File: src/rtl/tx_pmd_scrambler_serializer_pkg.sv
// Shared 100BASE-TX PMD definitions: 4B/5B control codes and the x^11+x^9+1 stream cipher.
// Used by both the transmit scrambler and the receive descrambler.
package pmd_100base_tx_pkg;

  typedef logic [4:0] code_t;

  localparam code_t CODE_IDLE = 5'b11111;
  localparam code_t CODE_J    = 5'b11000;
  localparam code_t CODE_K    = 5'b10001;
  localparam code_t CODE_T    = 5'b01101;
  localparam code_t CODE_R    = 5'b00111;

  localparam int LFSR_W = 11;
  localparam int TAP_A  = 10;
  localparam int TAP_B  = 8;

  localparam logic [LFSR_W-1:0] DEFAULT_SEED = 11'h7FF;

  function automatic logic lfsr_key(input logic [LFSR_W-1:0] s);
    return s[TAP_A] ^ s[TAP_B];
  endfunction

endpackage

File: src/rtl/tx_pmd_scrambler_serializer_if.sv
// Code-group handshake between the 4B/5B encoder (master) and the scrambler/serializer (slave).
interface tx_pmd_scrambler_serializer_if;
  import pmd_100base_tx_pkg::*;

  code_t in_code;
  logic  in_valid;
  logic  in_ready;

  modport master (output in_code, output in_valid, input in_ready);
  modport slave  (input in_code, input in_valid, output in_ready);

endinterface

File: src/rtl/tx_pmd_scrambler_serializer_lfsr.sv
// Free-running 11-bit PMD keystream generator; reloads SEED if it ever reaches the all-zero lock-up state.
module pmd_lfsr_keystream
  import pmd_100base_tx_pkg::*;
#(
  parameter logic [LFSR_W-1:0] SEED = DEFAULT_SEED
) (
  input  logic clock,
  input  logic reset,
  output logic key
);

  logic [LFSR_W-1:0] s;

  assign key = lfsr_key(s);

  always_ff @(posedge clock or posedge reset) begin
    if (reset) begin
      s <= SEED;
    end else if (s == '0) begin
      s <= SEED;
    end else begin
      s <= {s[LFSR_W-2:0], key};
    end
  end

endmodule

File: src/rtl/tx_pmd_scrambler_serializer.sv
// 100BASE-TX transmit stage: accepts 5-bit code groups, serializes MSB-first and scrambles
// into one registered NRZ bit per clock, inserting IDLE whenever the encoder has nothing ready.
module tx_pmd_scrambler_serializer
  import pmd_100base_tx_pkg::*;
#(
  parameter logic [LFSR_W-1:0] SEED      = DEFAULT_SEED,
  parameter code_t             IDLE_CODE = CODE_IDLE
) (
  input  logic                          clock,
  input  logic                          reset,
  tx_pmd_scrambler_serializer_if.slave  in_bus,
  input  logic                          scramble_enable,
  output logic                          NRZ,
  output logic                          underrun
);

  logic [2:0] bit_cnt;
  code_t      sr;
  logic       key;
  logic       load;

  pmd_lfsr_keystream #(.SEED(SEED)) u_lfsr (
    .clock (clock),
    .reset (reset),
    .key   (key)
  );

  // Ready depends only on the bit counter so the upstream encoder sees no combinational loop.
  assign load            = (bit_cnt == 3'd4);
  assign in_bus.in_ready = load;

  always_ff @(posedge clock or posedge reset) begin
    if (reset) begin
      bit_cnt  <= 3'd4;
      sr       <= IDLE_CODE;
      NRZ      <= 1'b0;
      underrun <= 1'b0;
    end else begin
      NRZ      <= sr[4] ^ (scramble_enable & key);
      underrun <= 1'b0;
      if (load) begin
        bit_cnt <= 3'd0;
        if (in_bus.in_valid) begin
          sr <= in_bus.in_code;
        end else begin
          sr       <= IDLE_CODE;
          underrun <= 1'b1;
        end
      end else begin
        sr      <= {sr[3:0], 1'b0};
        bit_cnt <= bit_cnt + 3'd1;
      end
    end
  end

endmodule

File: src/flat_wrapper.sv
// flat-port wrapper written by rule: the top's interface ports become plain ports
module tx_pmd_scrambler_serializer_flat import pmd_100base_tx_pkg::*;
#(
  parameter logic [LFSR_W-1:0] SEED      = DEFAULT_SEED,
  parameter code_t             IDLE_CODE = CODE_IDLE
)
  (clock, reset, scramble_enable, NRZ, underrun, in_bus_in_code, in_bus_in_valid, in_bus_in_ready);
  tx_pmd_scrambler_serializer_if in_bus_i ();
  input  logic clock;
  input  logic reset;
  input  logic scramble_enable;
  output logic NRZ;
  output logic underrun;
  input wire logic [$bits(in_bus_i.in_code)-1:0] in_bus_in_code;
  input wire logic [$bits(in_bus_i.in_valid)-1:0] in_bus_in_valid;
  output wire logic [$bits(in_bus_i.in_ready)-1:0] in_bus_in_ready;
  assign in_bus_i.in_code = in_bus_in_code;
  assign in_bus_i.in_valid = in_bus_in_valid;
  assign in_bus_in_ready = in_bus_i.in_ready;
  tx_pmd_scrambler_serializer #(.SEED(SEED), .IDLE_CODE(IDLE_CODE)) u_core (.clock(clock), .reset(reset), .in_bus(in_bus_i), .scramble_enable(scramble_enable), .NRZ(NRZ), .underrun(underrun));
endmodule
File: config.mk
export PLATFORM = asap7
export DESIGN_NAME = tx_pmd_scrambler_serializer_flat
export DESIGN_NICKNAME = d
export VERILOG_FILES = /design/src/rtl/tx_pmd_scrambler_serializer_pkg.sv /design/src/rtl/tx_pmd_scrambler_serializer_if.sv /design/src/rtl/tx_pmd_scrambler_serializer_lfsr.sv /design/src/rtl/tx_pmd_scrambler_serializer.sv /design/src/flat_wrapper.sv
export SDC_FILE = /design/constraint.sdc
export NUM_CORES = 1
export LEC_CHECK = 0
export BUFFER_PORTS_ARGS = -buffer_cell BUFx2_ASAP7_75t_R
export CORE_MARGIN = 1
export CORE_UTILIZATION = 50
export CORNER = TC
export CTS_BUF_LIST = BUFx4_ASAP7_75t_R BUFx8_ASAP7_75t_R BUFx16f_ASAP7_75t_R
export DETAILED_ROUTE_END_ITERATION = 16
export PLACE_DENSITY = 0.71
export SYNTH_ARGS = -nofsm -noshare
export SYNTH_HDL_FRONTEND = slang
export SYNTH_SLANG_ARGS = --single-unit
File: constraint.sdc
# times in ps, capacitances in fF
create_clock -name clock -period 172 [get_ports clock]
set_input_delay 34.4 -clock clock [delete_from_list [all_inputs] [get_ports clock]]
set_output_delay 34.4 -clock clock [all_outputs]
set_load 2 [all_outputs]
File: asap7_excerpts/config.mk
# Excerpt of asap7/config.mk
# The design's config.mk overrides what is set with ?=.
export DONT_USE_CELLS          = *x1p*_ASAP7* *xp*_ASAP7*
export DONT_USE_CELLS          += SDF* ICG*
export IO_PLACER_H             ?= M4
export IO_PLACER_V             ?= M5
export PLACE_DENSITY ?= 0.60
export MIN_ROUTING_LAYER       ?= M2
export MIN_CLK_ROUTING_LAYER   ?= M4
export MAX_ROUTING_LAYER       ?= M7
File: asap7_excerpts/tech.lef
# Excerpt of asap7/lef/asap7_tech_1x_201209.lef
LAYER M1
  TYPE ROUTING ;
  DIRECTION VERTICAL ;
  PITCH 0.036 ;
  WIDTH 0.018 ;
END M1
LAYER M2
  TYPE ROUTING ;
  DIRECTION HORIZONTAL ;
  WIDTH 0.018 ;
  PITCH 0.045 0.036 ;
END M2
LAYER M3
  TYPE ROUTING ;
  DIRECTION VERTICAL ;
  PITCH 0.036 ;
  WIDTH 0.018 ;
END M3
LAYER M4
  TYPE ROUTING ;
  DIRECTION HORIZONTAL ;
  PITCH 0.048 ;
  WIDTH 0.024 ;
END M4
LAYER M5
  TYPE ROUTING ;
  DIRECTION VERTICAL ;
  PITCH 0.048 ;
  WIDTH 0.024 ;
END M5
LAYER M6
  TYPE ROUTING ;
  DIRECTION HORIZONTAL ;
  PITCH 0.064 ;
  WIDTH 0.032 ;
END M6
LAYER M7
  TYPE ROUTING ;
  DIRECTION VERTICAL ;
  PITCH 0.064 ;
  WIDTH 0.032 ;
  TYPE ROUTING ;
  DIRECTION VERTICAL ;
END M7
# Excerpt of asap7/lef/asap7sc7p5t_28_R_1x_220121a.lef
SITE asap7sc7p5t
  CLASS CORE ;
  SIZE 0.054 BY 0.270 ;
END asap7sc7p5t
File: asap7_excerpts/setRC.tcl
# Excerpt of asap7/setRC.tcl
# Resistance in kohm and capacitance in fF, per um of wire. Final timing uses extracted values instead.
set_layer_rc -layer M2 -resistance 4.62311E-02 -capacitance 1.84542E-01
set_layer_rc -layer M3 -resistance 3.63251E-02 -capacitance 1.53955E-01
set_layer_rc -layer M4 -resistance 2.03083E-02 -capacitance 1.89434E-01
set_layer_rc -layer M5 -resistance 1.93005E-02 -capacitance 1.71593E-01
set_layer_rc -layer M6 -resistance 1.18619E-02 -capacitance 1.76146E-01
set_layer_rc -layer M7 -resistance 1.25311E-02 -capacitance 1.47030E-01
set_wire_rc -signal -resistance 3.23151E-02 -capacitance 1.73323E-01
set_wire_rc -clock -resistance 5.13971E-02 -capacitance 1.44549E-01
File: asap7_excerpts/cells.lib
/* Excerpt of the cell library that the flow read, with its values unchanged. Cells: for some kinds
   of gate, the type with the most total area after synthesis of the first run. It also covers part
   of the worst setup path after synthesis of the first run. Some of that path's arcs have their
   delay table, in full. The other tables are samples, cut to their first index points. All files
   have the units and conditions of the first. Everything else is left out. */
/* asap7/lib/NLDM/asap7sc7p5t_AO_RVT_TT_nldm_211120.lib.gz */
library (asap7sc7p5t_AO_RVT_TT_nldm_211120) {
  delay_model : table_lookup;
  capacitive_load_unit (1,ff);
  leakage_power_unit : "1pW";
  time_unit : "1ps";
  voltage_unit : "1V";
  input_threshold_pct_fall : 50;
  input_threshold_pct_rise : 50;
  nom_temperature : 25;
  nom_voltage : 0.7;
  output_threshold_pct_fall : 50;
  output_threshold_pct_rise : 50;
  slew_lower_threshold_pct_fall : 10;
  slew_lower_threshold_pct_rise : 10;
  slew_upper_threshold_pct_fall : 90;
  slew_upper_threshold_pct_rise : 90;
  operating_conditions (PVT_0P7V_25C) {
    process : 1;
    temperature : 25;
    voltage : 0.7;
  }
  cell (AOI21x1_ASAP7_75t_R) {
    area : 0.11664;
    leakage_power () {
      value : 126.959;
    }
    pin (Y) {
      direction : output;
      function : "(!A1 * !B) + (!A2 * !B)";
    }
    pin (A1) {
      direction : input;
      capacitance : 1.11252;
    }
    pin (A2) {
      direction : input;
      capacitance : 0.963289;
    }
    pin (B) {
      direction : input;
      capacitance : 1.13437;
    }
  }
}
/* asap7/lib/NLDM/asap7sc7p5t_INVBUF_RVT_TT_nldm_220122.lib.gz */
library (asap7sc7p5t_INVBUF_RVT_TT_nldm_211120) {
  lu_table_template (delay_template_7x7_x1) {
    variable_1 : input_net_transition;
    variable_2 : total_output_net_capacitance;
  }
  cell (INVx1_ASAP7_75t_R) {
    area : 0.04374;
    pin (Y) {
      direction : output;
      function : "!A";
      timing () {
        related_pin : "A";
        timing_sense : negative_unate;
        timing_type : combinational;
        cell_rise (delay_template_7x7_x1) {
          index_1 ("5, 10, 20, 40, 80, 160, 320");
          index_2 ("0.72, 1.44, 2.88, 5.76, 11.52, 23.04, 46.08");
          values ( \
            "6.90715, 9.84125, 15.5755, 26.9756, 49.6911, 95.0852, 185.841", \
            "8.69936, 11.6159, 17.3129, 28.738, 51.4415, 96.774, 187.526", \
            "11.5932, 15.2686, 21.1646, 32.4575, 55.0418, 100.506, 191.151", \
            "15.6899, 20.6986, 28.2361, 39.9619, 62.513, 107.798, 198.791", \
            "21.0838, 28.1233, 38.7407, 54.3196, 77.9532, 123.03, 213.516", \
            "28.5652, 38.3047, 53.061, 74.7708, 106.1, 154.007, 243.749", \
            "38.8422, 52.0426, 72.259, 102.852, 146.785, 210.057, 305.864" \
          );
        }
      }
    }
    pin (A) {
      direction : input;
      capacitance : 0.619928;
    }
  }
}
/* asap7/lib/NLDM/asap7sc7p5t_SEQ_RVT_TT_nldm_220123.lib */
library (asap7sc7p5t_SEQ_RVT_TT_nldm_220123) {
  lu_table_template (delay_template_7x7) {
    variable_1 : input_net_transition;
    variable_2 : total_output_net_capacitance;
  }
  power_lut_template (passive_power_template_7x1) {
    variable_1 : input_transition_time;
  }
  cell (DFFASRHQNx1_ASAP7_75t_R) {
    area : 0.37908;
    leakage_power () {
      value : 288.555;
    }
    pin (QN) {
      direction : output;
      function : "IQN";
      timing () {
        related_pin : "CLK";
        timing_sense : non_unate;
        timing_type : rising_edge;
        cell_rise (delay_template_7x7) {
          index_1 ("5, 10, 20, 40, 80, 160, 320");
          index_2 ("0.72, 1.44, 2.88, 5.76, 11.52, 23.04, 46.08");
          values ( \
            "51.286, 56.4726, 65.0016, 79.1087, 103.387, 149.391, 240.437", \
            "53.0107, 58.1956, 66.7304, 80.8384, 105.117, 151.12, 242.151", \
            "56.3661, 61.5683, 70.0939, 84.197, 108.496, 154.343, 245.679", \
            "61.9452, 67.1315, 75.668, 89.7751, 114.05, 160.054, 251.087", \
            "69.8395, 75.034, 83.5705, 97.6775, 121.97, 167.944, 259.157", \
            "80.5917, 85.7686, 94.3048, 108.414, 132.658, 178.637, 269.669", \
            "94.6007, 99.7828, 108.309, 122.414, 146.703, 192.672, 283.54" \
          );
        }
      }
    }
    pin (CLK) {
      direction : input;
      capacitance : 0.462899;
      internal_power () {
        when : "(!D * !RESETN * !SETN * !QN)";
        rise_power (passive_power_template_7x1) {
          index_1 ("5, 10");
          values ( \
            "0.267014, 0.264108" \
          );
        }
      }
    }
    pin (D) {
      direction : input;
      capacitance : 0.561679;
    }
    pin (RESETN) {
      direction : input;
      capacitance : 0.73979;
    }
    pin (SETN) {
      direction : input;
      capacitance : 1.07945;
    }
    ff (IQN,IQNN) {
      clear : "!SETN";
      clocked_on : "CLK";
      next_state : "!D";
      preset : "!RESETN";
    }
  }
}
/* asap7/lib/NLDM/asap7sc7p5t_SIMPLE_RVT_TT_nldm_211120.lib.gz */
library (asap7sc7p5t_SIMPLE_RVT_TT_nldm_211120) {
  lu_table_template (delay_template_7x7_x1) {
    variable_1 : input_net_transition;
    variable_2 : total_output_net_capacitance;
  }
  cell (NAND2x1_ASAP7_75t_R) {
    area : 0.08748;
    leakage_power () {
      value : 91.2355;
    }
    pin (Y) {
      direction : output;
      function : "(!A) + (!B)";
    }
    pin (A) {
      direction : input;
      capacitance : 0.990183;
    }
    pin (B) {
      direction : input;
      capacitance : 0.990331;
    }
  }
  cell (OR3x1_ASAP7_75t_R) {
    area : 0.08748;
    pin (Y) {
      direction : output;
      function : "(A) + (B) + (C)";
      timing () {
        related_pin : "A";
        timing_sense : positive_unate;
        timing_type : combinational;
        cell_fall (delay_template_7x7_x1) {
          index_1 ("5, 10, 20, 40, 80, 160, 320");
          index_2 ("0.72, 1.44, 2.88, 5.76, 11.52, 23.04, 46.08");
          values ( \
            "25.7458, 29.3404, 35.2803, 45.5561, 64.7056, 102.143, 176.808", \
            "26.7856, 30.3813, 36.3023, 46.604, 65.7187, 103.179, 177.828", \
            "29.6559, 33.2429, 39.1567, 49.4658, 68.614, 106.062, 180.722", \
            "35.1281, 38.7962, 44.7739, 55.0552, 74.2353, 111.694, 186.353", \
            "43.2963, 47.0516, 53.1983, 63.8639, 83.2008, 120.714, 195.362", \
            "55.0486, 59.0514, 65.3853, 75.8466, 95.5756, 133.269, 208.129", \
            "72.1277, 76.5694, 83.3569, 94.335, 113.851, 151.605, 226.904" \
          );
        }
      }
    }
    pin (A) {
      direction : input;
      capacitance : 0.591509;
    }
    pin (B) {
      direction : input;
      capacitance : 0.553062;
    }
    pin (C) {
      direction : input;
      capacitance : 0.553348;
    }
  }
}
* The excerpt's cells in the synthesized netlist of the first run
** Cells by type
- DFFASRHQNx1 :: count 21, area 7.961 µm²
- NAND2x1 :: count 11, area 0.962 µm²
- AOI21x1 :: count 5, area 0.583 µm²
- INVx1 :: count 12, area 0.525 µm²
- OR3x1 :: count 1, area 0.087 µm²
- types not in the excerpt (13) :: count 22, area 2.624 µm²
- total :: count 72, area 12.743 µm²

* Cell delays on the worst setup path before layout of the first run
OpenSTA, ideal clock, no wires.
** Launch
- Path type :: reg-to-output
- Clock arrival at the launching flip-flop :: 0.0 ps
** Arc by arc
- DFFASRHQNx1 :: arc CLK->QN, edges rise->rise, input transition 0.0 ps, load capacitance 4.10 fF, arc delay 69.3 ps, arrival at the output 69.3 ps
- INVx1 :: arc A->Y, edges rise->fall, input transition 49.5 ps, load capacitance 1.14 fF, arc delay 17.1 ps, arrival at the output 86.4 ps
- OR3x1 :: arc A->Y, edges fall->fall, input transition 19.0 ps, load capacitance 1.20 fF, arc delay 31.8 ps, arrival at the output 118.1 ps
- BUFx6f :: arc A->Y, edges fall->fall, input transition 15.6 ps, load capacitance 7.60 fF, arc delay 23.1 ps, arrival at the output 141.3 ps
- INVx1 :: arc A->Y, edges fall->rise, input transition 13.4 ps, load capacitance 2.00 fF, arc delay 15.1 ps, arrival at the output 156.4 ps
** At the end point
- Arrival :: 156.4 ps
- Required time :: 137.6 ps
- Slack :: -18.8 ps

==> results of run 1 <==
[layout by cell type (no fill, tap or decap), drive strengths merged]
cell and n:
BUF 37, DFFASRHQN 21, TIEHI 21, INV 13
NAND2 11, AOI21 5, AND5 4, NOR2 2
XOR2 2, AND3 2, XNOR2 2, AND4 2
OR3 1, AND2 1, NAND3 1, AO21 1
[through the flow]
stage | hold WS (ps) | area, um^2 | utilization | cells | power (mW)
global route | 0.386 | 17.7 | 0.725 | 162 | 0.216
floorplan | 30.8 | 13.6 | - | 92 | 0.122
CTS | 0.450 | 17.5 | 0.716 | 162 | 0.209
global placement | 53.8 | 16.6 | 0.680 | 153 | 0.127
detailed placement | 54.2 | 16.6 | 0.680 | 153 | 0.128
finish | 0.246 | 17.7 | 0.725 | 162 | 0.207
[Yosys cell counts]
master	instances	share of area
NAND2x1	11	0.076
AND3x1	2	0.014
DFFASRHQNx1	21	0.62
NAND3x1	1	0.013
INVx1	12	0.041
INVx3	1	0.0057
AND4x2	1	0.0092
TIEHIx1	1	0.0034
AND5x1	4	0.037
AO21x1	1	0.0069
AND2x4	1	0.011
OR3x1	1	0.0069
BUFx6f	3	0.034
XNOR2x2	2	0.025
AOI21x1	5	0.046
NOR2x1	2	0.014
AND4x1	1	0.0080
XOR2x2	2	0.025
[layout make-up]
cell class / count / area, um^2 / share of cell area
Sequential cell: 21 / 7.96 / 0.450
Multi-Input combinational cell: 34 / 3.88 / 0.219
Timing Repair Buffer: 33 / 2.87 / 0.162
Tap cell: 36 / 1.05 / 0.0593
Tie cell: 21 / 0.919 / 0.0519
Inverter: 13 / 0.612 / 0.0346
Clock buffer: 4 / 0.408 / 0.0231
[metal layers]
layer | GRT usage | routed length, um | part of all wire
M2 | 0.116 | 69 | 0.34
M3 | 0.124 | 108 | 0.53
M4 | 0.0184 | 18 | 0.089
M5 | 0.0230 | 7 | 0.034
M6 | 0 | 0 | 0
M7 | 0 | 0 | 0
[worst paths after layout]
check / from / end / cells past startpoint
worst min-delay path: in_bus_in_code[0] / u_core.sr[0] / 3
max in group asynchronous: reset / u_core.u_lfsr.s[6] / 3
worst min register to register: u_core.sr[1] / u_core.sr[2] / 1
worst max-delay path: u_core.bit_cnt[0] / in_bus_in_ready / 4
min in group asynchronous: reset / u_core.underrun / 3
worst max register to register: u_core.bit_cnt[0] / u_core.bit_cnt[2] / 3
[what timing repair did]
item / CTS / global route
setup endpoints to repair: 16 / 21
hold endpoints to repair: 1 / 0
pin swaps: 3 / 1
setup buffers: 4 / 0
resized for setup: 3 / 4
gates cloned: 0 / 0
hold buffers: 1 / 0
[sequential cells by signal, indices dropped and copies added, names as in the netlist]
signal,cells
u_core.sr,5
u_core.bit_cnt,3
u_core.NRZ,1
u_core.underrun,1
u_core.u_lfsr.s,11
[power by group]
group          switching [mW]  total [mW]  internal (mW)
clock network          0.0405      0.0824         0.0419
registers            0.000264       0.108          0.108
logic                  0.0102      0.0167        0.00652
total                  0.0509       0.207          0.157
[worst max-delay path: stages, from the launching register on]
cell         delay, ps
DFFASRHQNx1         69
INVx3               10
OR3x1               33
INVx2                9
BUFx3               18
[kinds of logic after synthesis]
group,share of synthesized area
xor gates and xnor gates,0.0503
buffers and inverters,0.0812
DFF,0.625
AOI/OAI and AO/OA,0.0526
other,0.00343
and+or+nand+nor,0.188
==> metrics.md, run 1 <==
| Metric | Value |
|---|---|
| Status | `finished, violations left` |
| Largest net degree at the start of global routing | `22` |
| Setup ws final | `-53.9 ps` |
| Chip height | `7.05 um` |
| Share of layout cells above drive strength 1 | `0.381` |
| Synth Register Bits | `21` |
| Clk slew on worst S/H paths | `22 ps` |
| Relative slew slack | `0.756` |
| Final ANT Viol Nets | `0` |
| Critical Path End Type | `output port` |
| Setup repair after global routing missed its margin | `yes` |
| Yosys warnings | `1` |
| Via count | `787` |
| Sequential area share after synthesis | `0.625` |
| Worst IR drop on VDD | `0.00660 V` |
| Core Box Area | `24.4 um^2` |
| Gr ovfl total | `0` |
| CP Class | `flip-flop to output port` |
| DR pass1 iterations | `3` |
| Max Slew Vio Count | `0` |
| Cells after Synth | `72` |
| Crit-path max FO | `2` |
| Wire per inst | `1.25 um` |
| R2R setup slack | `-4 ps` |
| Via density | `4.86` |
| Antenna cells | `0` |
| Max-cap violations | `0` |
| Cell row count | `18` |
| Worst min-delay path category | `primary input to flip-flop` |
| Initial Util | `0.522` |
| Vias in the first global route | `790` |
| Boundary Pins | `12` |
| TritonCTS buffer count | `3` |
| Fin. Hold Viols | `0` |
| DRC | `0` |
| Worst Path Required | `138 ps` |
| H-tree levels | `1` |
| Area Overhead vs Synth | `38.9%` |
| CTS sink cnt | `21` |
| Deepest clock path buffer count | `2` |
| Initial DRC Count | `9` |
| Die Wd | `7.05 um` |
| Cell variety after synth | `18` |
| First-pass GRT wire length | `353 um` |
| Pre-CTS setup slack | `-6.01 ps` |
| Total wire length | `203 um` |
| Post-DP HPWL | `161 um` |
| Avg Cell Area, Syn | `0.177 um^2` |
| Die area | `49.7 um^2` |
| Fmax | `4430 MHz` |
| CP arrival | `191 ps` |
| Placer Congestion | `0.459` |
| Pleak | `14.9 nW` |
| Gr usage total | `0.0577` |
| I/O Buffers | `11` |
| Pwr dens | `11700 nW/um^2` |
| Startpoint types | `flip-flop` |
| Final setup vio count | `13` |
| Synthesized cell area | `12.7 um^2` |
| TritonCTS clock tree | `done` |
| Final nets | `136` |
| Fillers | `126` |
| Final period util | `1.31` |
| Worst slew pin tran | `78.0 ps` |
| Violated checks | `negative setup slack` |
| Final setup TNS | `-72.8 ps` |
| Min cycle time layout | `226 ps` |
| Worst-Skew Late Latency | `51 ps` |
| CTS root buf | `BUFx4` |
| Clock Skews | `2.74 ps` |
(Power assumes the default switching activity.)
==> inputs of run 2 (changes only) <==
--- a/config.mk
+++ b/config.mk
@@ -11,6 +11,7 @@
 export CORNER = TC
 export CTS_BUF_LIST = BUFx4_ASAP7_75t_R BUFx8_ASAP7_75t_R BUFx16f_ASAP7_75t_R
 export DETAILED_ROUTE_END_ITERATION = 16
+export GPL_TIMING_DRIVEN = 0
 export PLACE_DENSITY = 0.71
 export SYNTH_ARGS = -nofsm -noshare
 export SYNTH_HDL_FRONTEND = slang
==> constraint.sdc (replaced) <==
# times in ps, capacitances in fF
create_clock -name clock -period 172 [get_ports clock]
set_input_delay 0 -clock clock [delete_from_list [all_inputs] [get_ports clock]]
set_output_delay 0 -clock clock [all_outputs]
set_load 2 [all_outputs]
==> run 2 against run 1 <==
  * Cell count grew 4.9%
  * The run still ends with negative setup slack unresolved
  * Clock skew is essentially flat
  * Maximum frequency grew 10%
  * First-iteration DRC count grew 100%
==> metrics.md, run 2 (same netlist as run 1, synthesis figures left out) <==
| Metric | Value |
|---|---|
| Slowest cell on crit path | `DFFASRHQNx1 (unchanged)` |
| Fin. Hold Viols | `0 (unchanged)` |
| CTS sink cnt | `21 (unchanged)` |
| Antenna cells | `0 (unchanged)` |
| Die area | `49.7 um^2 (unchanged)` |
| H-tree levels | `1 (unchanged)` |
| Crit Reg-Reg Endpoint | `u_core.sr[2] (was u_core.bit_cnt[2])` |
| Max-cap violations | `0 (unchanged)` |
| Setup repair after global routing missed its margin | `yes (unchanged)` |
| Largest net degree at the start of global routing | `22 (unchanged)` |
| Clk slew on worst S/H paths | `23 ps (was 22 ps)` |
| Wire per inst | `1.26 um (was 1.25 um)` |
| CTS root buf | `BUFx4 (unchanged)` |
| Post-DP HPWL | `131 um (was 161 um)` |
| Worst IR drop on VDD | `0.00764 V (was 0.00660 V)` |
| Violated checks | `negative setup slack (unchanged)` |
| Initial DRC Count | `18 (was 9)` |
| Status | `finished, violations left (unchanged)` |
| Startpoint types | `flip-flop (unchanged)` |
| Fmax | `4880 MHz (was 4430 MHz)` |
| Core Box Area | `24.4 um^2 (unchanged)` |
| Vias in the first global route | `826 (was 790)` |
| CP Class | `flip-flop to output port (unchanged)` |
| Relative slew slack | `0.288 (was 0.756)` |
| Cell row count | `18 (unchanged)` |
| Final setup vio count | `21 (was 13)` |
| Clock Skews | `2.69 ps (was 2.74 ps)` |
| Wire length on M2 | `72 um (was 69 um)` |
| Total wire length | `215 um (was 203 um)` |
| Setup ws final | `-33.1 ps (was -53.9 ps)` |
| R2R depth | `6 (was 3)` |
| Min cycle time layout | `205 ps (was 226 ps)` |
| Total Power | `212 uW (was 207 uW)` |
| Gr usage total | `0.0599 (was 0.0577)` |
| R2r startpoint | `u_core.bit_cnt[0] (unchanged)` |
| TritonCTS clock tree | `done (unchanged)` |
| R2R setup slack | `-24 ps (was -4 ps)` |
| Die Wd | `7.05 um (unchanged)` |
| Boundary Pins | `12 (unchanged)` |
| Final ANT Viol Nets | `0 (unchanged)` |
| Chip height | `7.05 um (unchanged)` |
| Hold Path Origin | `in_bus_in_code[1] (was in_bus_in_code[0])` |
| Pleak | `16.1 nW (was 14.9 nW)` |
| Area Overhead vs Synth | `45.1% (was 38.9%)` |
| Worst min-delay path category | `primary input to flip-flop (unchanged)` |
| Final period util | `1.19 (was 1.31)` |
| Gr ovfl total | `0 (unchanged)` |
| Routed wire length on M4 | `23 um (was 18 um)` |
| Worst-Skew Late Latency | `52 ps (was 51 ps)` |
| WL M3 | `109 um (was 108 um)` |
| Worst Path Required | `172 ps (was 138 ps)` |
| WHS | `1.23 ps (was 0.246 ps)` |
| Largest regs | `u_core.u_lfsr.s x11, u_core.sr x5, u_core.bit_cnt x3 (unchanged)` |
| Pwr dens | `11500 nW/um^2 (was 11700 nW/um^2)` |
| Worst Hold End | `u_core.sr[1] (was u_core.sr[0])` |
| DRC | `0 (unchanged)` |
| Final nets | `144 (was 136)` |
| Most flops, register | `u_core.u_lfsr.s (unchanged)` |
| I/O Buffers | `11 (unchanged)` |
| Largest register FFs | `11 (unchanged)` |
| WHS Path Cells | `4 (was 3)` |
| Max Slew Vio Count | `0 (unchanged)` |
| CP bufs+invs | `4 (was 3)` |
| Placer Congestion | `0.464 (was 0.459)` |
| Worst slew pin tran | `228 ps (was 78.0 ps)` |
| DR pass1 iterations | `2 (was 3)` |
| Critical Path End Type | `output port (unchanged)` |
| Worst path max stage delay | `61 ps (was 69 ps)` |
| Crit-path cells | `BUFx6f, INVx3, OR3x1, INVx2, BUFx3 (was INVx3, OR3x1, INVx2, BUFx3)` |
| Share of layout cells above drive strength 1 | `0.433 (was 0.381)` |
| Crit-path max FO | `2 (unchanged)` |
| Initial Util | `0.522 (unchanged)` |
| Most frequent cells in the layout | `DFFASRHQNx1 (21), TIEHIx1 (21), BUFx2 (19) (was BUFx3 (22), DFFASRHQNx1 (21), TIEHIx1 (21))` |
| Crit path max-delay family | `flip-flops (unchanged)` |
| Deepest clock path buffer count | `2 (unchanged)` |
| Via density | `5.12 (was 4.86)` |
| First-pass GRT wire length | `371 um (was 353 um)` |
| TritonCTS buffer count | `3 (unchanged)` |
| CP arrival | `205 ps (was 191 ps)` |
| Via count | `871 (was 787)` |
-- run 2: cell type report --
class,instances,area [um^2]
multi-input combinational,34,3.99
fill,116,5.92
tap,36,1.05
inverter,13,0.612
buffer,2,0.292
tie,21,0.919
sequential,21,7.96
clock buffer,4,0.408
timing repair buffer,39,3.25
-- run 2: worst reg2reg max path: stages, from the launching register on --
cell         delay, ps
DFFASRHQNx1         61
BUFx6f              21
INVx3                7
OR3x1               35
BUFx3               22
BUFx6f              20
AOI21x1             14
-- run 2: how the worst max path moves through the flow --
stage                             from                 end  slack [ps]  depth (start not counted)
CTS                  u_core.bit_cnt[0]     in_bus_in_ready         -39                          6
finish               u_core.bit_cnt[0]     in_bus_in_ready         -33                          5
detailed placement   u_core.bit_cnt[1]        u_core.sr[0]         -17                          4
global placement    u_core.u_lfsr.s[8]  u_core.u_lfsr.s[3]         -16                          4
floorplan           u_core.u_lfsr.s[8]  u_core.u_lfsr.s[9]          -8                          4
global route         u_core.bit_cnt[0]     in_bus_in_ready         -39                          5
-- run 2: timing repair --
| item | 4_1_cts | 5_1_grt |
|---|---|---|
| setup buffers | 12 | 6 |
| hold buffers | 9 | 0 |
| pin swaps | 8 | 10 |
| endpoints found under the hold margin | 8 | 0 |
| gates resized for setup | 3 | 8 |
| gates cloned | 1 | 0 |
| endpoints found under the setup margin | 18 | 21 |
-- run 2: layer usage --
| metal | track usage | vias to the layer above | share of wire |
|---|---|---|---|
| M1 | - | 327 | - |
| M2 | 0.129 | 468 | 0.33 |
| M5 | 0.0324 | 0 | 0.047 |
| M3 | 0.116 | 66 | 0.51 |
| M7 | 0 | - | 0 |
| M4 | 0.0184 | 10 | 0.11 |
| M6 | 0 | 0 | 0 |
-- run 2: power by group --
part / leakage [nW] / internal (mW) / switching [mW]
Sequential: 3.83 / 0.108 / 0.000253
Clock: 0.477 / 0.0419 / 0.0428
Combinational: 11.8 / 0.00823 / 0.0109
-- run 2: per-stage QoR --
stage               std cells  TNS (ps)  setup WS, ps   util  cell area, um^2
floorplan                  92     -89.2         -8.15      -             13.6
global placement          139      -201         -15.6  0.634             15.5
detailed placement        139      -249         -16.7  0.634             15.5
CTS                       165      -193         -39.4  0.725             17.7
global route              170      -330         -39.2  0.757             18.5
finish                    170      -258         -33.1  0.757             18.5
==> inputs of run 3 (changes only) <==
--- a/config.mk
+++ b/config.mk
@@ -5,14 +5,16 @@
 export SDC_FILE = /design/constraint.sdc
 export NUM_CORES = 1
 export LEC_CHECK = 0
+export ABC_AREA = 1
 export BUFFER_PORTS_ARGS = -buffer_cell BUFx2_ASAP7_75t_R
+export CAP_MARGIN = 40
 export CORE_MARGIN = 1
-export CORE_UTILIZATION = 50
+export CORE_UTILIZATION = 51
 export CORNER = TC
 export CTS_BUF_LIST = BUFx4_ASAP7_75t_R BUFx8_ASAP7_75t_R BUFx16f_ASAP7_75t_R
 export DETAILED_ROUTE_END_ITERATION = 16
 export GPL_TIMING_DRIVEN = 0
-export PLACE_DENSITY = 0.71
+export PLACE_DENSITY = 0.72
 export SYNTH_ARGS = -nofsm -noshare
 export SYNTH_HDL_FRONTEND = slang
 export SYNTH_SLANG_ARGS = --single-unit
==> run 3 against run 2 <==
  * The flow still finishes with violations (negative setup slack)
  * Via count up 6.5%
  * Count of clock-buffer cells in the layout is the same
  * Clock skew decreased by 0.43 ps
  * Critical path type is now flip-flop to flip-flop
==> metrics.md, run 3 <==
| Metric | Value |
|---|---|
| First-pass GRT wire length | `376 um (was 371 um)` |
| Sequential area share after synthesis | `0.579 (was 0.625)` |
| Cell with the most instances after synthesis | `DFFASRHQNx1 (unchanged)` |
| Setup ws final | `-14.3 ps (was -33.1 ps)` |
| Pre-CTS setup slack | `-17.3 ps (was -16.7 ps)` |
| Dominant synthesized flop cell | `DFFASRHQNx1 (unchanged)` |
| Psw | `57.1 uW (was 53.9 uW)` |
| Vias in the first global route | `904 (was 826)` |
| Boundary Pins | `12 (unchanged)` |
| Fillers | `110 (was 116)` |
| WHS | `1.59 ps (was 1.23 ps)` |
| Initial Util | `0.551 (was 0.522)` |
| Core Box Area | `24.9 um^2 (was 24.4 um^2)` |
| R2r startpoint | `u_core.bit_cnt[0] (unchanged)` |
| Net switching fraction of the power | `0.263 (was 0.254)` |
| Post-DP HPWL | `128 um (was 131 um)` |
| Fmax | `5370 MHz (was 4880 MHz)` |
| Logic pwr share | `0.102 (was 0.090)` |
| Cell variety after synth | `16 (was 18)` |
| Final ANT Viol Nets | `0 (unchanged)` |
| R2R setup slack | `-14 ps (was -24 ps)` |
| Crit-path max FO | `3 (was 2)` |
| Pwr dens | `10800 nW/um^2 (was 11500 nW/um^2)` |
| Fin. Hold Viols | `0 (unchanged)` |
| Post-synth top area share | `0.579 (was 0.625)` |
| I/O Buffers | `11 (unchanged)` |
| Clk slew on worst S/H paths | `23 ps (about the same)` |
| Relative slew slack | `0.291 (was 0.288)` |
| Initial DRC Count | `10 (was 18)` |
| Max Slew Vio Count | `0 (unchanged)` |
| Hold Path Origin | `in_bus_in_code[0] (was in_bus_in_code[1])` |
| Wire per inst | `1.17 um (was 1.26 um)` |
| Total Power | `217 uW (was 212 uW)` |
| H-tree levels | `1 (unchanged)` |
| Gr usage total | `0.0584 (was 0.0599)` |
| Share of layout cells above drive strength 1 | `0.442 (was 0.433)` |
| Yosys top cell by area | `DFFASRHQNx1 (unchanged)` |
| Yosys warnings | `1 (unchanged)` |
| TritonCTS buffer count | `3 (unchanged)` |
| Antenna cells | `0 (unchanged)` |
| TritonCTS clock tree | `done (unchanged)` |
| Max-cap violations | `0 (unchanged)` |
| Final nets | `166 (was 144)` |
| Total wire length | `224 um (was 215 um)` |
| Avg Cell Area, Syn | `0.166 um^2 (was 0.177 um^2)` |
| Largest regs | `u_core.u_lfsr.s x11, u_core.sr x5, u_core.bit_cnt x3 (unchanged)` |
| Area Overhead vs Synth | `46.3% (was 45.1%)` |
| Via density | `4.83 (was 5.12)` |
| Worst Path Required | `208 ps (was 172 ps)` |
| Die Wd | `7.19 um (was 7.05 um)` |
| CP Class | `flip-flop to flip-flop (was flip-flop to output port)` |
| Min cycle time layout | `186 ps (was 205 ps)` |
| Cells after Synth | `83 (was 72)` |
| CP arrival | `222 ps (was 205 ps)` |
| Via count | `928 (was 871)` |
| Deepest clock path buffer count | `2 (unchanged)` |
| Most common cell after layout, fill and taps aside | `BUFx2` |
| Worst-Skew Late Latency | `52 ps (about the same)` |
| Final period util | `1.08 (was 1.19)` |
| Clock Skews | `2.26 ps (was 2.69 ps)` |
| Largest register FFs | `11 (unchanged)` |
| CTS sink cnt | `21 (unchanged)` |
| Ys async rst share | `1.00 (unchanged)` |
| Worst min-delay path category | `primary input to flip-flop (unchanged)` |
| Final instance area | `20.1 um^2 (was 18.5 um^2)` |
| Post-DP Area | `16.5 um^2 (was 15.5 um^2)` |
| Violated checks | `negative setup slack (unchanged)` |
| Gr ovfl total | `0 (unchanged)` |
| Commonest cells post-synth | `DFFASRHQNx1 (21), OAI21x1 (15), INVx1 (12), NOR2x1 (9), NAND2x1 (6) (was DFFASRHQNx1 (21), INVx1 (12), NAND2x1 (11), AOI21x1 (5), AND5x1 (4))` |
| Pint | `160 uW (was 158 uW)` |
| Startpoint types | `flip-flop (unchanged)` |
| Die area | `51.7 um^2 (was 49.7 um^2)` |
| Chip height | `7.19 um (was 7.05 um)` |
| Critical Path Source | `u_core.bit_cnt[0] (unchanged)` |
| DR pass1 iterations | `2 (unchanged)` |
| Synth Register Bits | `21 (unchanged)` |
| DRC | `0 (unchanged)` |
| Power share of the clock group | `0.399 (about the same)` |
| Placer Congestion | `0.481 (was 0.464)` |
| Worst slew pin tran | `227 ps (was 228 ps)` |
| Largest net degree at the start of global routing | `22 (unchanged)` |
| Synthesized cell area | `13.7 um^2 (was 12.7 um^2)` |
| Area contributors post-synth | `DFFASRHQNx1 (58%), OAI21x1 (13%), NOR2x1 (5.7%) (was DFFASRHQNx1 (62%), NAND2x1 (7.6%), AOI21x1 (4.6%))` |
| Most frequent cells in the layout | `BUFx2 (28), BUFx3 (21), DFFASRHQNx1 (21), TIEHIx1 (21), OAI21x1 (15) (was DFFASRHQNx1 (21), TIEHIx1 (21), BUFx2 (19))` |
| Status | `finished, violations left (unchanged)` |
| Setup repair after global routing missed its margin | `yes (unchanged)` |
| Final setup vio count | `8 (was 21)` |
| Worst IR drop on VDD | `0.00607 V (was 0.00764 V)` |
| Pleak | `17.4 nW (was 16.1 nW)` |
| Critical Path End Type | `flip-flop (was output port)` |
| Most flops, register | `u_core.u_lfsr.s (unchanged)` |
| CTS root buf | `BUFx4 (unchanged)` |
| Cell row count | `18 (unchanged)` |
| Sequential Power Share | `0.499 (was 0.511)` |
-- run 3: cell types whose count changed in the layout (fill, tap and decap cells not counted), sizes merged, moves of 3 or more --
cell   before  now
OAI21       0   15
BUF        45   56
NOR2        2   10
AND5        4    0
NAND2      11    7
AND2        1    4
-- run 3: cell type report --
cell class	instances	area [um^2]	area share
Timing Repair Buffer	49	3.97	0.197
Tie cell	21	0.919	0.0457
Clock buffer	4	0.408	0.0203
Multi-Input combinational cell	45	4.90	0.243
Tap cell	36	1.05	0.0522
Sequential cell	21	7.96	0.396
Inverter	13	0.598	0.0297
Buffer	3	0.321	0.0159
-- run 3: timing repair --
item | 4_1_cts | 5_1_grt
endpoints found under the setup margin | 18 | 19
setup buffers | 13 | 6
pin swaps | 3 | 8
endpoints found under the hold margin | 11 | 0
gates resized for setup | 4 | 1
hold buffers | 18 | 0
cloned | 0 | 1
-- run 3: power by group through the flow --
stage               sequential, mW  combinational (mW)  clock (mW)
floorplan                    0.112              0.0105           0
global placement             0.112              0.0151           0
detailed placement           0.112              0.0152           0
CTS                          0.108              0.0219      0.0858
global route                 0.108              0.0234      0.0904
finish                       0.108              0.0222      0.0867
-- run 3: worst max-delay path, cell delays in order (launching register included) --
cell	delay [ps]
DFFASRHQNx1	71
NAND2x2	17
NOR2x2	16
BUFx3	22
BUFx4f	19
NOR2x1	11
AOI21x1	13
-- run 3: cell families (layout without fill, tap and decap cells) --
logic type      count (synthesis)  count (layout)  synth area share
compound gates                 20              20             0.168
xor+xnor                        3               3            0.0350
buf+inv                        16              69            0.0615
flops                          21              21             0.579
other cells                     1              21           0.00318
simple gates                   22              22             0.154
-- run 3: through the flow --
step / util / std cells / setup TNS [ps]
after detailed placement: 0.663 / 150 / -220
after global routing: 0.807 / 192 / -149
final: 0.807 / 192 / -77.6
after global placement: 0.663 / 150 / -186
after CTS: 0.782 / 185 / -68.1
after floorplan: - / 103 / -76.8
-- run 3: per-layer routing --
metal / track usage / up-vias / wire, um
M3: 0.136 / 40 / 131
M1: - / 377 / -
M6: 0 / 0 / 0
M4: 0.0205 / 7 / 19
M5: 0.0235 / 0 / 5
M7: 0 / - / 0
M2: 0.103 / 504 / 67
-- run 3: path summary, 6_finish.rpt --
check | to | depth (start not counted)
worst max-delay path | u_core.sr[4] | 6
worst min-delay path | u_core.sr[0] | 4
worst max register to register | u_core.sr[4] | 6
worst min register to register | u_core.u_lfsr.s[4] | 1
max in group asynchronous | u_core.bit_cnt[2] | 3
min in group asynchronous | u_core.NRZ | 3
